--- config.mk ---
export PLATFORM = asap7
export DESIGN_NAME = reset_sequencer
export DESIGN_NICKNAME = d
export VERILOG_FILES = /design/src/rtl/reset_pkg.sv /design/src/rtl/sync_chain.sv /design/src/rtl/reset_sequencer.sv
export SDC_FILE = /design/constraint.sdc
export NUM_CORES = 1
export LEC_CHECK = 0
export ABC_AREA = 1
export BUFFER_PORTS_ARGS = -buffer_cell BUFx2_ASAP7_75t_R
export CORE_MARGIN = 2
export CORE_UTILIZATION = 50
export CORNER = BC
export DETAILED_ROUTE_END_ITERATION = 10
export PLACE_DENSITY = 0.71
export SLEW_MARGIN = 40
export SYNTH_ARGS = -nofsm -noshare
export SYNTH_HDL_FRONTEND = slang
export SYNTH_SLANG_ARGS = --single-unit
--- constraint.sdc ---
# times in ps, capacitances in fF
create_clock -name clk -period 310 [get_ports clk]
set_clock_uncertainty 5 [all_clocks]
set_input_delay 0 -clock clk [delete_from_list [all_inputs] [get_ports clk]]
set_output_delay 0 -clock clk [all_outputs]
set_load 3 [all_outputs]
--- src/rtl/reset_pkg.sv ---
// Shared types and helpers for the sequenced reset generator.
package reset_pkg;

    typedef enum logic [1:0] {
        WAIT_LOCK = 2'd0,
        RELEASE   = 2'd1,
        RUN       = 2'd2
    } rst_state_t;

    // Counter width for a range of n values, never narrower than one bit.
    function automatic int unsigned cnt_width(input int unsigned n);
        return (n > 1) ? $clog2(n) : 1;
    endfunction

endpackage

--- src/rtl/sync_chain.sv ---
// Parametrised multi-flop synchroniser with asynchronous active-low clear.
module sync_chain #(
    parameter int unsigned STAGES = 2
) (
    input  logic clk,
    input  logic reset_n,
    input  logic d,
    output logic q
);

    if (STAGES < 2) begin : g_bad_stages
        $error("sync_chain: STAGES must be >= 2");
    end

    logic [STAGES-1:0] sync;

    always_ff @(posedge clk or negedge reset_n) begin
        if (!reset_n) begin
            sync <= '0;
        end else begin
            sync <= {sync[STAGES-2:0], d};
        end
    end

    assign q = sync[STAGES-1];

endmodule

--- src/rtl/reset_sequencer.sv ---
// Qualifies PLL lock and releases NUM_RESETS domain resets in index order;
// lock loss or a software request re-asserts them all.
module reset_sequencer
    import reset_pkg::*;
#(
    parameter int unsigned SYNC_STAGES = 2,
    parameter int unsigned LOCK_CYCLES = 16,
    parameter int unsigned NUM_RESETS  = 3,
    parameter int unsigned STAGE_GAP   = 4,
    parameter int unsigned CNT_WIDTH   = 8
) (
    input  logic                  clk,
    input  logic                  reset_n,
    input  logic                  pll_locked_async,
    input  logic                  sw_reset_req,
    output logic [NUM_RESETS-1:0] rst_out,
    output logic                  all_released,
    output logic [CNT_WIDTH-1:0]  lock_lost_count
);

    if (SYNC_STAGES < 2) begin : g_bad_sync
        $error("reset_sequencer: SYNC_STAGES must be >= 2");
    end
    if (LOCK_CYCLES < 1) begin : g_bad_lock
        $error("reset_sequencer: LOCK_CYCLES must be >= 1");
    end
    if (NUM_RESETS < 1) begin : g_bad_num
        $error("reset_sequencer: NUM_RESETS must be >= 1");
    end
    if (STAGE_GAP < 1) begin : g_bad_gap
        $error("reset_sequencer: STAGE_GAP must be >= 1");
    end
    if (CNT_WIDTH < 1) begin : g_bad_cnt
        $error("reset_sequencer: CNT_WIDTH must be >= 1");
    end

    localparam int unsigned LOCK_W = cnt_width(LOCK_CYCLES);
    localparam int unsigned GAP_W  = cnt_width(STAGE_GAP);
    localparam int unsigned IDX_W  = cnt_width(NUM_RESETS + 1);

    localparam logic [LOCK_W-1:0] LOCK_MAX = LOCK_W'(LOCK_CYCLES - 1);
    localparam logic [GAP_W-1:0]  GAP_MAX  = GAP_W'(STAGE_GAP - 1);
    localparam logic [IDX_W-1:0]  IDX_LAST = IDX_W'(NUM_RESETS - 1);

    logic locked_s;

    sync_chain #(
        .STAGES (SYNC_STAGES)
    ) u_sync (
        .clk     (clk),
        .reset_n (reset_n),
        .d       (pll_locked_async),
        .q       (locked_s)
    );

    rst_state_t            state_q, state_d;
    logic [LOCK_W-1:0]     lock_cnt_q, lock_cnt_d;
    logic [GAP_W-1:0]      gap_cnt_q, gap_cnt_d;
    logic [IDX_W-1:0]      idx_q, idx_d;
    logic [NUM_RESETS-1:0] rst_q, rst_d;
    logic                  released_q, released_d;
    logic [CNT_WIDTH-1:0]  lost_q, lost_d;

    always_comb begin
        state_d    = state_q;
        lock_cnt_d = lock_cnt_q;
        gap_cnt_d  = gap_cnt_q;
        idx_d      = idx_q;
        rst_d      = rst_q;
        released_d = released_q;
        lost_d     = lost_q;

        case (state_q)
            WAIT_LOCK: begin
                rst_d      = '1;
                released_d = 1'b0;
                // Any gap in lock restarts qualification from zero.
                if (!locked_s || sw_reset_req) begin
                    lock_cnt_d = '0;
                end else if (lock_cnt_q == LOCK_MAX) begin
                    state_d    = RELEASE;
                    lock_cnt_d = '0;
                    gap_cnt_d  = '0;
                    idx_d      = '0;
                end else begin
                    lock_cnt_d = lock_cnt_q + LOCK_W'(1);
                end
            end

            RELEASE, RUN: begin
                if (!locked_s || sw_reset_req) begin
                    state_d    = WAIT_LOCK;
                    rst_d      = '1;
                    released_d = 1'b0;
                    lock_cnt_d = '0;
                    gap_cnt_d  = '0;
                    idx_d      = '0;
                    // Lock loss wins over a coincident software request.
                    if (!locked_s && (lost_q != '1)) begin
                        lost_d = lost_q + CNT_WIDTH'(1);
                    end
                end else if (state_q == RELEASE) begin
                    if (gap_cnt_q == GAP_MAX) begin
                        gap_cnt_d = '0;
                        idx_d     = idx_q + IDX_W'(1);
                        for (int i = 0; i < int'(NUM_RESETS); i++) begin
                            if (idx_q == IDX_W'(i)) begin
                                rst_d[i] = 1'b0;
                            end
                        end
                        if (idx_q == IDX_LAST) begin
                            state_d    = RUN;
                            released_d = 1'b1;
                        end
                    end else begin
                        gap_cnt_d = gap_cnt_q + GAP_W'(1);
                    end
                end
            end

            default: begin
                state_d    = WAIT_LOCK;
                rst_d      = '1;
                released_d = 1'b0;
                lock_cnt_d = '0;
                gap_cnt_d  = '0;
                idx_d      = '0;
            end
        endcase
    end

    always_ff @(posedge clk or negedge reset_n) begin
        if (!reset_n) begin
            state_q    <= WAIT_LOCK;
            lock_cnt_q <= '0;
            gap_cnt_q  <= '0;
            idx_q      <= '0;
            rst_q      <= '1;
            released_q <= 1'b0;
            lost_q     <= '0;
        end else begin
            state_q    <= state_d;
            lock_cnt_q <= lock_cnt_d;
            gap_cnt_q  <= gap_cnt_d;
            idx_q      <= idx_d;
            rst_q      <= rst_d;
            released_q <= released_d;
            lost_q     <= lost_d;
        end
    end

    assign rst_out         = rst_q;
    assign all_released    = released_q;
    assign lock_lost_count = lost_q;

endmodule

# After elaboration in Yosys (flattened, before gate mapping)
# Index checks and enable logic that the tools add are counted.
# Widths: inputs -> output; s select.
classes:
  n_addsub: 4
  n_mul: 0
  div: 0
  magnitude_cmp: 0
  n_eq_ne: 15
  shifts: 0
  n_mux: 33
  n_bitwise: 0
  reduce_logical: 13
op_table:
  columns: ["op", "count"]
  rows:
  - ["$mux 2", 14]
  - ["$ne 3x3->1 const B", 5]
  - ["$reduce_and 3->1", 5]
  - ["$mux 3", 4]
  - ["$mux 4", 3]
  - ["$pmux 2 s2", 3]
  - ["$add 8x1->8 const B", 1]
  - ["$mux 1", 8]
  - ["$ne 8x8->1 const B", 1]
  - ["$pmux 4 s2", 1]
  - ["$eq 2x2->1 const B", 3]
  - ["$ne 2x2->1 const B", 3]
  - ["$reduce_and 5->1", 1]
  - ["$add 2x1->2 const B", 2]
  - ["$add 4x1->4 const B", 1]
  - ["$eq 2x1->1 const B", 2]
  - ["$eq 4x4->1 const B", 1]
  - ["$logic_not 2->1", 2]
  - ["$reduce_and 4->1", 1]
  - ["$reduce_or 2->1", 1]
  - ["$logic_and 1x1->1", 1]
  - ["$logic_not 1->1", 1]
  - ["$logic_or 1x1->1", 1]
word_totals:
  ff_bits: 24
  latchBits: 0
  mem_bits_rw: 0
  rom_bits: 0
  input_bits: 4
  out_inout_bits: 12
  wordCells: 75
  n_memories: 0

# Depth between registers and ports, before layout
# Gate-level depths: netlist (run 1).
depth:
  word_depth: 6
  mapped_depth: 8
  mapped_depth_nobuf: 7

# Cells and area by module
# A second synthesis (run 1) with hierarchy kept.
unflattened:
  cells_unflattened: 149
  hier_area_um2: 20.937
by_module_without_submodules:
  columns: ["mod", "n_inst", "cells_per_inst", "area_each_um2", "seq_area_each_um2"]
  rows:
  - ["reset_sequencer", 1, 144, 19.989, 8.340]
  - ["sync_chain", 1, 5, 0.948, 0.758]

# Worst setup path before layout (run 1)
# No wires, ideal clock.
synth_timing:
  path_type: "register to register"
  startpoint: "register state_q[1]"
  endpoint: "register lost_q[1], in the netlist lock_lost_count[1]"
  setup_ps: 15.0
  arrival_time_ps: 156.6
  required_ps: 290.0
  setup_slack_ps: 133.4
  stages_incl_launch_ff: 7
  n_path_buf: 1
  period_less_slack_ps: 176.6
  path_cell_list: "DFFASRHQNx1 > BUFx6f > XOR2x1 > NAND2x2 > AOI21x1 > AND2x2 > NOR2x2"
synth_via:
  elab_chain_cells: 3
  word_cells_on_any_way: 4
  cone_classes: "2 x eq/ne; 2 x reduce/logical"
synth_lines:
  columns: ["item", "line", "text"]
  rows:
  - ["start: declaration", "reset_sequencer.sv:56", "rst_state_t state_q, state_d;"]
  - ["start signal: assignment", "reset_sequencer.sv:142", "state_q <= state_d;"]
  - ["$eq 2x1->1 / $eq 2x2->1 (equally long branches)", "reset_sequencer.sv:73", "case (state_q)"]
  - ["$reduce_or 2->1 (*)", "reset_sequencer.sv:73", null]
  - ["$reduce_and 3->1 (no line) (*)", null, null]
  - ["end signal: assignment", "reset_sequencer.sv:148", "lost_q <= lost_d;"]
  - ["end: declaration", "reset_sequencer.sv:62", "logic [CNT_WIDTH-1:0] lost_q, lost_d;"]
# Every way passes the cells marked *; elsewhere a longest branch is shown, timed or not.
# A chain may end at the register's enable or synchronous reset.

# Worst setup path after layout (run 1)
layout_timing:
  startpoint: "register state_q[1]"
  endpoint: "register lost_q[2], in the netlist lock_lost_count[2]"
# Same word-level chain as after synthesis.

==> results of run 1 <==
==> cell families after synthesis <==
family | count (synthesis) | synth area share, %
flip-flops | 24 | 42.83
XOR/XNOR | 4 | 3.157
AO/OA/AOI/OAI | 29 | 15.65
buffers and inverters | 31 | 7.550
other | 1 | 0.2059
AND/OR/NAND/NOR | 67 | 30.61
==> power breakdown <==
| group | internal (mW) | switching [mW] | total [mW] |
|---|---|---|---|
| logic | 0.00383 | 0.00846 | 0.0123 |
| registers | 0.0726 | 0.00128 | 0.0739 |
| clock network | 0.0278 | 0.0356 | 0.0634 |
| total | 0.104 | 0.0454 | 0.150 |
==> routing by layer <==
metal,track usage [%],vias up,routed length (um)
M1,-,549,-
M2,8.153,776,125
M3,8.801,72,187
M4,1.203,15,25
M5,0.8624,0,6
M6,0,0,0
M7,0,-,0
==> what timing repair did <==
| action | 4_1_cts | 5_1_grt |
|---|---|---|
| hold buffers | 9 | 0 |
| resized for setup | 0 | 0 |
| setup buffers | 0 | 0 |
| endpoints found under the hold margin | 29 | 0 |
==> critical path, cell delays in order, from the launching register on <==
cell,delay [ps]
DFFASRHQNx1,66
XOR2x1,30
NAND2x2,17
AOI21x1,29
AND2x2,29
NOR2x2,7
==> registers in the layout (all words and copies together), names as in the netlist <==
name,cells
u_sync.sync,2
lock_lost_count,8
gap_cnt_q,2
idx_q,2
rst_out,3
lock_cnt_q,4
all_released,1
state_q,2
==> synthesized netlist by cell type (all sizes together) <==
| cell | number |
|---|---|
| INV | 29 |
| NAND2 | 28 |
| NOR2 | 26 |
| DFFASRHQN | 24 |
| OAI21 | 13 |
| AOI21 | 10 |
| AND2 | 6 |
| AND3 | 3 |
| AO21 | 3 |
| XOR2 | 3 |
| AND4 | 2 |
| AO32 | 2 |
| BUF | 2 |
| NAND3 | 2 |
| OAI22 | 1 |
| TIEHI | 1 |
| XNOR2 | 1 |
==> area by class of cell <==
| cell class | count | area share [%] |
|---|---|---|
| multi-input combinational | 100 | 41.26 |
| sequential | 24 | 35.76 |
| timing repair buffer | 24 | 6.877 |
| tap | 46 | 5.272 |
| inverter | 29 | 5.158 |
| tie | 24 | 4.126 |
| clock buffer | 4 | 1.547 |
==> worst paths after layout <==
| path | from | end | slack, ps | cells after the start |
|---|---|---|---|---|
| worst min-delay path | reset_n | gap_cnt_q[0] | 0.1 | 4 |
| worst max-delay path | state_q[1] | lock_lost_count[2] | 111 | 5 |
| worst max register to register | state_q[1] | lock_lost_count[2] | 111 | 5 |
| min in group clk | pll_locked_async | u_sync.sync[0] | 1 | 5 |
| worst min register to register | u_sync.sync[0] | u_sync.sync[1] | 27 | 1 |
| max in group asynchronous | reset_n | rst_out[2] | 261 | 4 |
==> results.yml, run 1 <==
run_status:
  outcome: "complete, no violations"
die:
  initial_core_util_pct: 53.23
  fp.coreArea_um2: 39.91
  io_pins: 16
  die_area_um2: 110.6
  placementRows: 23
  die-height_um: 10.52
  fp.dieW_um: 10.52
sta:
  hold_viol: 0
  fin_setup_tns_ps: 0
  hold-worst-slack_ps: 0.1468
  min_period_ps: 198.9
  fmax_ghz: 5.029
  setup_viol: 0
  drv_slew: 0
  setup_slack_ps: 111.1
  rsz0062_at_grt: "no"
  fin_crit_sh_pct: 64.15
  tightest_slew_ps: 80.11
  relSlewSlack_pct: 74.97
cells_and_area:
  fin_area_um2: 25.44
  seq_area_um2: 9.098
  fin_util_pct: 63.76
  fin_nets: 210
  final_layout_size_suffix_gt1_share_pct: 22.93
  area_growth_pct: 19.77
  n_fill_cell: 225
  final_cell_mix: "BUFx2 (27), INVx1 (26), NAND2x1 (26)"
  multiInputGateArea_um2: 10.50
  final_cells: 251
  num_antenna_cells: 0
  final_common_cell: "BUFx2"
critical_path:
  critPathArrivalTime_ps: 218
  crit_fanout: 10
  start_kind: "register"
  cp.required_ps: 329
  worstSetupPathType: "register to register"
  cp-end-kind: "register"
placement:
  dpl_cell_area_um2: 24.39
  place_ws_ps: 116.3
  hpwl_um: 283
  dp_cells: 238
  place.gp.congestion: 0.4947
  io_buffers: 15
drt:
  first_pass_iters: 2
  drt_iter0_drc: 33
  drc: 0
  wire_per_inst_um: 1.375
  ant_nets: 0
  dr_total_vias: 1412
  vias_per_cell: 5.625
  finalWirelength_um: 345
power_and_ir_drop:
  p_per_area_nw_per_um2: 5881
  totalPowerFinal_mw: 0.1496
  p_leak_nw: 12.32
  ir_drop_mv: 2.279
synthesis:
  synth_cells: 156
  synth_top_cell_area_share_pct: 42.83
  yosysTopAreaCell: "DFFASRHQNx1"
  ys_seq_elements: 24
  synth_area_leaders: "DFFASRHQNx1 (43%), NAND2x1 (11%), NOR2x1 (8.2%)"
  yosys_warnings: 1
  yosysUniqueCellTypes: 21
  synth_area_um2: 21.24
  avgSynthCellArea_um2: 0.1362
  ys_seq_area_share_pct: 42.83
global_routing:
  grt_usage_pct: 3.965
  grt_pass1_vias: 1335
  grt_overflow: 0
  grt_start_max_net_pins: 25
  grt_pass1_wl_um: 582
clock_network:
  worstSkewPairLatency_ps: 37
  cts.sinks: 24
  clock_path_buffers: 2
  cts_max_level: 1
  cts_made_buffers: 3
  clkTransAtPathRegs_ps: 29
  cts_tree: "done"
  cts_root_buf: "BUFx2"
run:
  drv_cap: 0
min_path:
  hp-class: "input pin to asynchronous set/reset pin"
Power figures use the tool's default switching activity.
==> run 2, diff against run 1 <==
--- a/config.mk
+++ b/config.mk
@@ -5,13 +5,13 @@
 export SDC_FILE = /design/constraint.sdc
 export NUM_CORES = 1
 export LEC_CHECK = 0
-export ABC_AREA = 1
+export ABC_AREA = 0
 export BUFFER_PORTS_ARGS = -buffer_cell BUFx2_ASAP7_75t_R
 export CORE_MARGIN = 2
 export CORE_UTILIZATION = 50
 export CORNER = BC
 export DETAILED_ROUTE_END_ITERATION = 10
-export PLACE_DENSITY = 0.71
+export PLACE_DENSITY = 0.74
 export SLEW_MARGIN = 40
 export SYNTH_ARGS = -nofsm -noshare
 export SYNTH_HDL_FRONTEND = slang
==> constraint.sdc (replaced) <==
# times in ps, capacitances in fF
create_clock -name clk -period 170 [get_ports clk]
set_clock_uncertainty 5 [all_clocks]
set_input_delay 0 -clock clk [delete_from_list [all_inputs] [get_ports clk]]
set_output_delay 0 -clock clk [all_outputs]
set_load 3 [all_outputs]
==> run 2 against run 1 <==
Worst setup slack got worse by 110 ps. Wire length increased by 9.0%. Flip-flop and latch count unchanged. The run now ends with negative setup slack unresolved.
==> results.yml, run 2 <==
synthesis:
  ys_top_cells_by_count: "DFFASRHQNx1 (24), INVx1 (24), AO21x1 (11), OAI21x1 (8), AND3x1 (6)"
  synth-xor-area-share_pct: 5.498
  ys_seq_area_share_pct: 49.72
  synth_comb_area_leader: "compound AO/OA/AOI/OAI gates"
  yosys.area_share.simple_pct: 17.53
  synth_adder_area_share_pct: 0
  synth-async-reset-ratio_pct: 100.0
  synth-compound-area-share_pct: 18.88
  yosysUniqueCellTypes: 26
  synth_area_um2: 18.30
  ys_seq_elements: 24
  yosysTopAreaCell: "DFFASRHQNx1"
  synth_area_leaders: "DFFASRHQNx1 (50%), INVx1 (5.7%), AO21x1 (5.3%)"
  synth_cells: 125
  synth_top_cell_area_share_pct: 49.72
  avgSynthCellArea_um2: 0.1464
  yosys_warnings: 1
  synth_ff_type: "DFFASRHQNx1"
placement:
  dp_cells: 223
  io_buffers: 15
  hpwl_um: 274.5
  place.gp.congestion: 0.5349
global_routing:
  grt_pass1_wl_um: 595
  grt_pass1_vias: 1301
  grt_start_max_net_pins: 25
  grt_overflow: 0
  grt_usage_pct: 4.495
drt:
  ant_nets: 0
  drc: 0
  vias_per_cell: 5.717
  finalWirelength_um: 376
  dr_total_vias: 1412
  drt_iter0_drc: 29
  first_pass_iters: 2
  wire_per_inst_um: 1.522
sta:
  tightest_slew_ps: 82.15
  setup_slack_ps: -3.542
  fmax_ghz: 5.762
  relSlewSlack_pct: 74.33
  hold_viol: 0
  min_period_ps: 173.5
  setup_viol: 5
  hold-worst-slack_ps: 2.868
  fin_crit_sh_pct: 102.1
  fin_setup_tns_ps: -7.131
  rsz0062_at_grt: "yes"
  drv_slew: 0
clock_network:
  cts_made_buffers: 3
  cts_root_buf: "BUFx2"
  cts_max_level: 1
  worstSkewPairLatency_ps: 36
  cts_tree: "done"
  clkTransAtPathRegs_ps: 30
  clock_path_buffers: 2
  cts.sinks: 24
die:
  die-height_um: 10.05
  placementRows: 21
  fp.coreArea_um2: 33.99
  die_area_um2: 101.0
  fp.dieW_um: 10.05
  io_pins: 16
  initial_core_util_pct: 53.84
critical_path:
  rr_startpoint: "u_sync.sync[1]"
  start_kind: "register"
  crit_fanout: 4
  cp_top_family: "simple AND/OR/NAND/NOR gates"
  cp.required_ps: 192
  cp_slowest_cell: "DFFASRHQNx1"
  crit_path_cell_trace: "INVx1 > OR5x1 > OR3x1 > XNOR2x2"
  r2r_slack_ps: -4
  critPathArrivalTime_ps: 195
  worstSetupPathType: "register to register"
  r2r_cells: 4
  regToRegEndpoint: "lock_lost_count[4]"
  cp_slowest_stage_delay_ps: 55
  critPathBufInv: 1
  cp-end-kind: "register"
  crit_start: "u_sync.sync[1]"
cells_and_area:
  largest_reg_flops: 8
  num_antenna_cells: 0
  fin_nets: 210
  final_layout_size_suffix_gt1_share_pct: 36.59
  final_cell_mix: "BUFx3 (28), BUFx2 (27), DFFASRHQNx1 (24), TIEHIx1 (24), INVx1 (23)"
  area_growth_pct: 39.04
  final_common_cell: "BUFx3"
  final_cells: 247
run:
  drv_cap: 0
min_path:
  min-delay-start: "pll_locked_async"
  whs_endpoint: "u_sync.sync[0]"
  worstHoldPathCells: 5
  hp-class: "input pin to register"
run_status:
  violations: "negative setup slack"
  outcome: "complete, but fails checks"
power_and_ir_drop:
  totalPowerFinal_mw: 0.2807
  ir_drop_mv: 4.108
  p_per_area_nw_per_um2: 11030
  p_leak_nw: 15.12
run 2: changes by cell type after synthesis, sizes merged, moves of 8 or more:
cell | before | now
NOR2 | 26 | 3
AOI21 | 10 | 2
NAND2 | 28 | 4
AO21 | 3 | 11
run 2: layer usage:
| layer | wire, um | vias to the layer above | GRT usage [%] |
|---|---|---|---|
| M1 | - | 556 | - |
| M2 | 138 | 765 | 10.19 |
| M3 | 187 | 81 | 9.063 |
| M4 | 42 | 10 | 1.579 |
| M5 | 7 | 0 | 0.9579 |
| M6 | 0 | 0 | 0 |
| M7 | 0 | - | 0 |
run 2: layout make-up:
cell class,count,area [um2]
tap,42,1.225
inverter,24,1.064
timing repair buffer,57,4.928
fill,170,8.544
tie,24,1.050
sequential,24,9.098
clock buffer,3,0.2187
clock inverter,1,0.07290
multi-input combinational,72,7.786
run 2: worst min-delay path: cells and delay by family:
family	cells	cell delay, ps
buf+inv	5	59
run 2: repair_timing:
item / 4_1_cts / 5_1_grt
hold buffers: 9 / 0
setup endpoints to repair: 11 / 16
setup buffers: 6 / 5
endpoints found under the hold margin: 30 / 0
pin swaps: 6 / 10
gates resized for setup: 1 / 4
run 2: through the flow:
| step | cell area, um2 | utilization (%) | setup WS [ps] |
|---|---|---|---|
| 2_1_floorplan | 19.30 | - | -12.09 |
| 3_3_place_gp | 23.23 | 68.34 | 1.661 |
| 3_5_place_dp | 23.23 | 68.34 | -0.9248 |
| 4_1_cts | 24.77 | 72.89 | -3.593 |
| 5_1_grt | 25.44 | 74.86 | -7.834 |
| 6_report | 25.44 | 74.86 | -3.542 |
run 2: cells by family (layout without fill, tap and decap cells):
logic type | after synthesis | count (layout)
and+or+nand+nor | 34 | 34
AOI/OAI and AO/OA | 32 | 32
buffers and inverters | 28 | 85
DFF | 24 | 24
xor gates and xnor gates | 6 | 6
other | 1 | 24
run 2: worst max path at each step:
stage | endpoint | slack, ps | cells past startpoint
after floorplan | lock_lost_count[4] | -12 | 5
after global placement | gap_cnt_q[1] | 2 | 5
after detailed placement | lock_lost_count[2] | -0.9 | 5
after CTS | lock_lost_count[4] | -4 | 4
after global routing | lock_lost_count[4] | -8 | 4
final | lock_lost_count[4] | -4 | 4
run 2: power breakdown:
part / switching, mW / total (mW) / internal, mW
combinational: 0.0241 / 0.0465 / 0.0224
clock: 0.0662 / 0.0939 / 0.0277
sequential: 0.00334 / 0.140 / 0.137
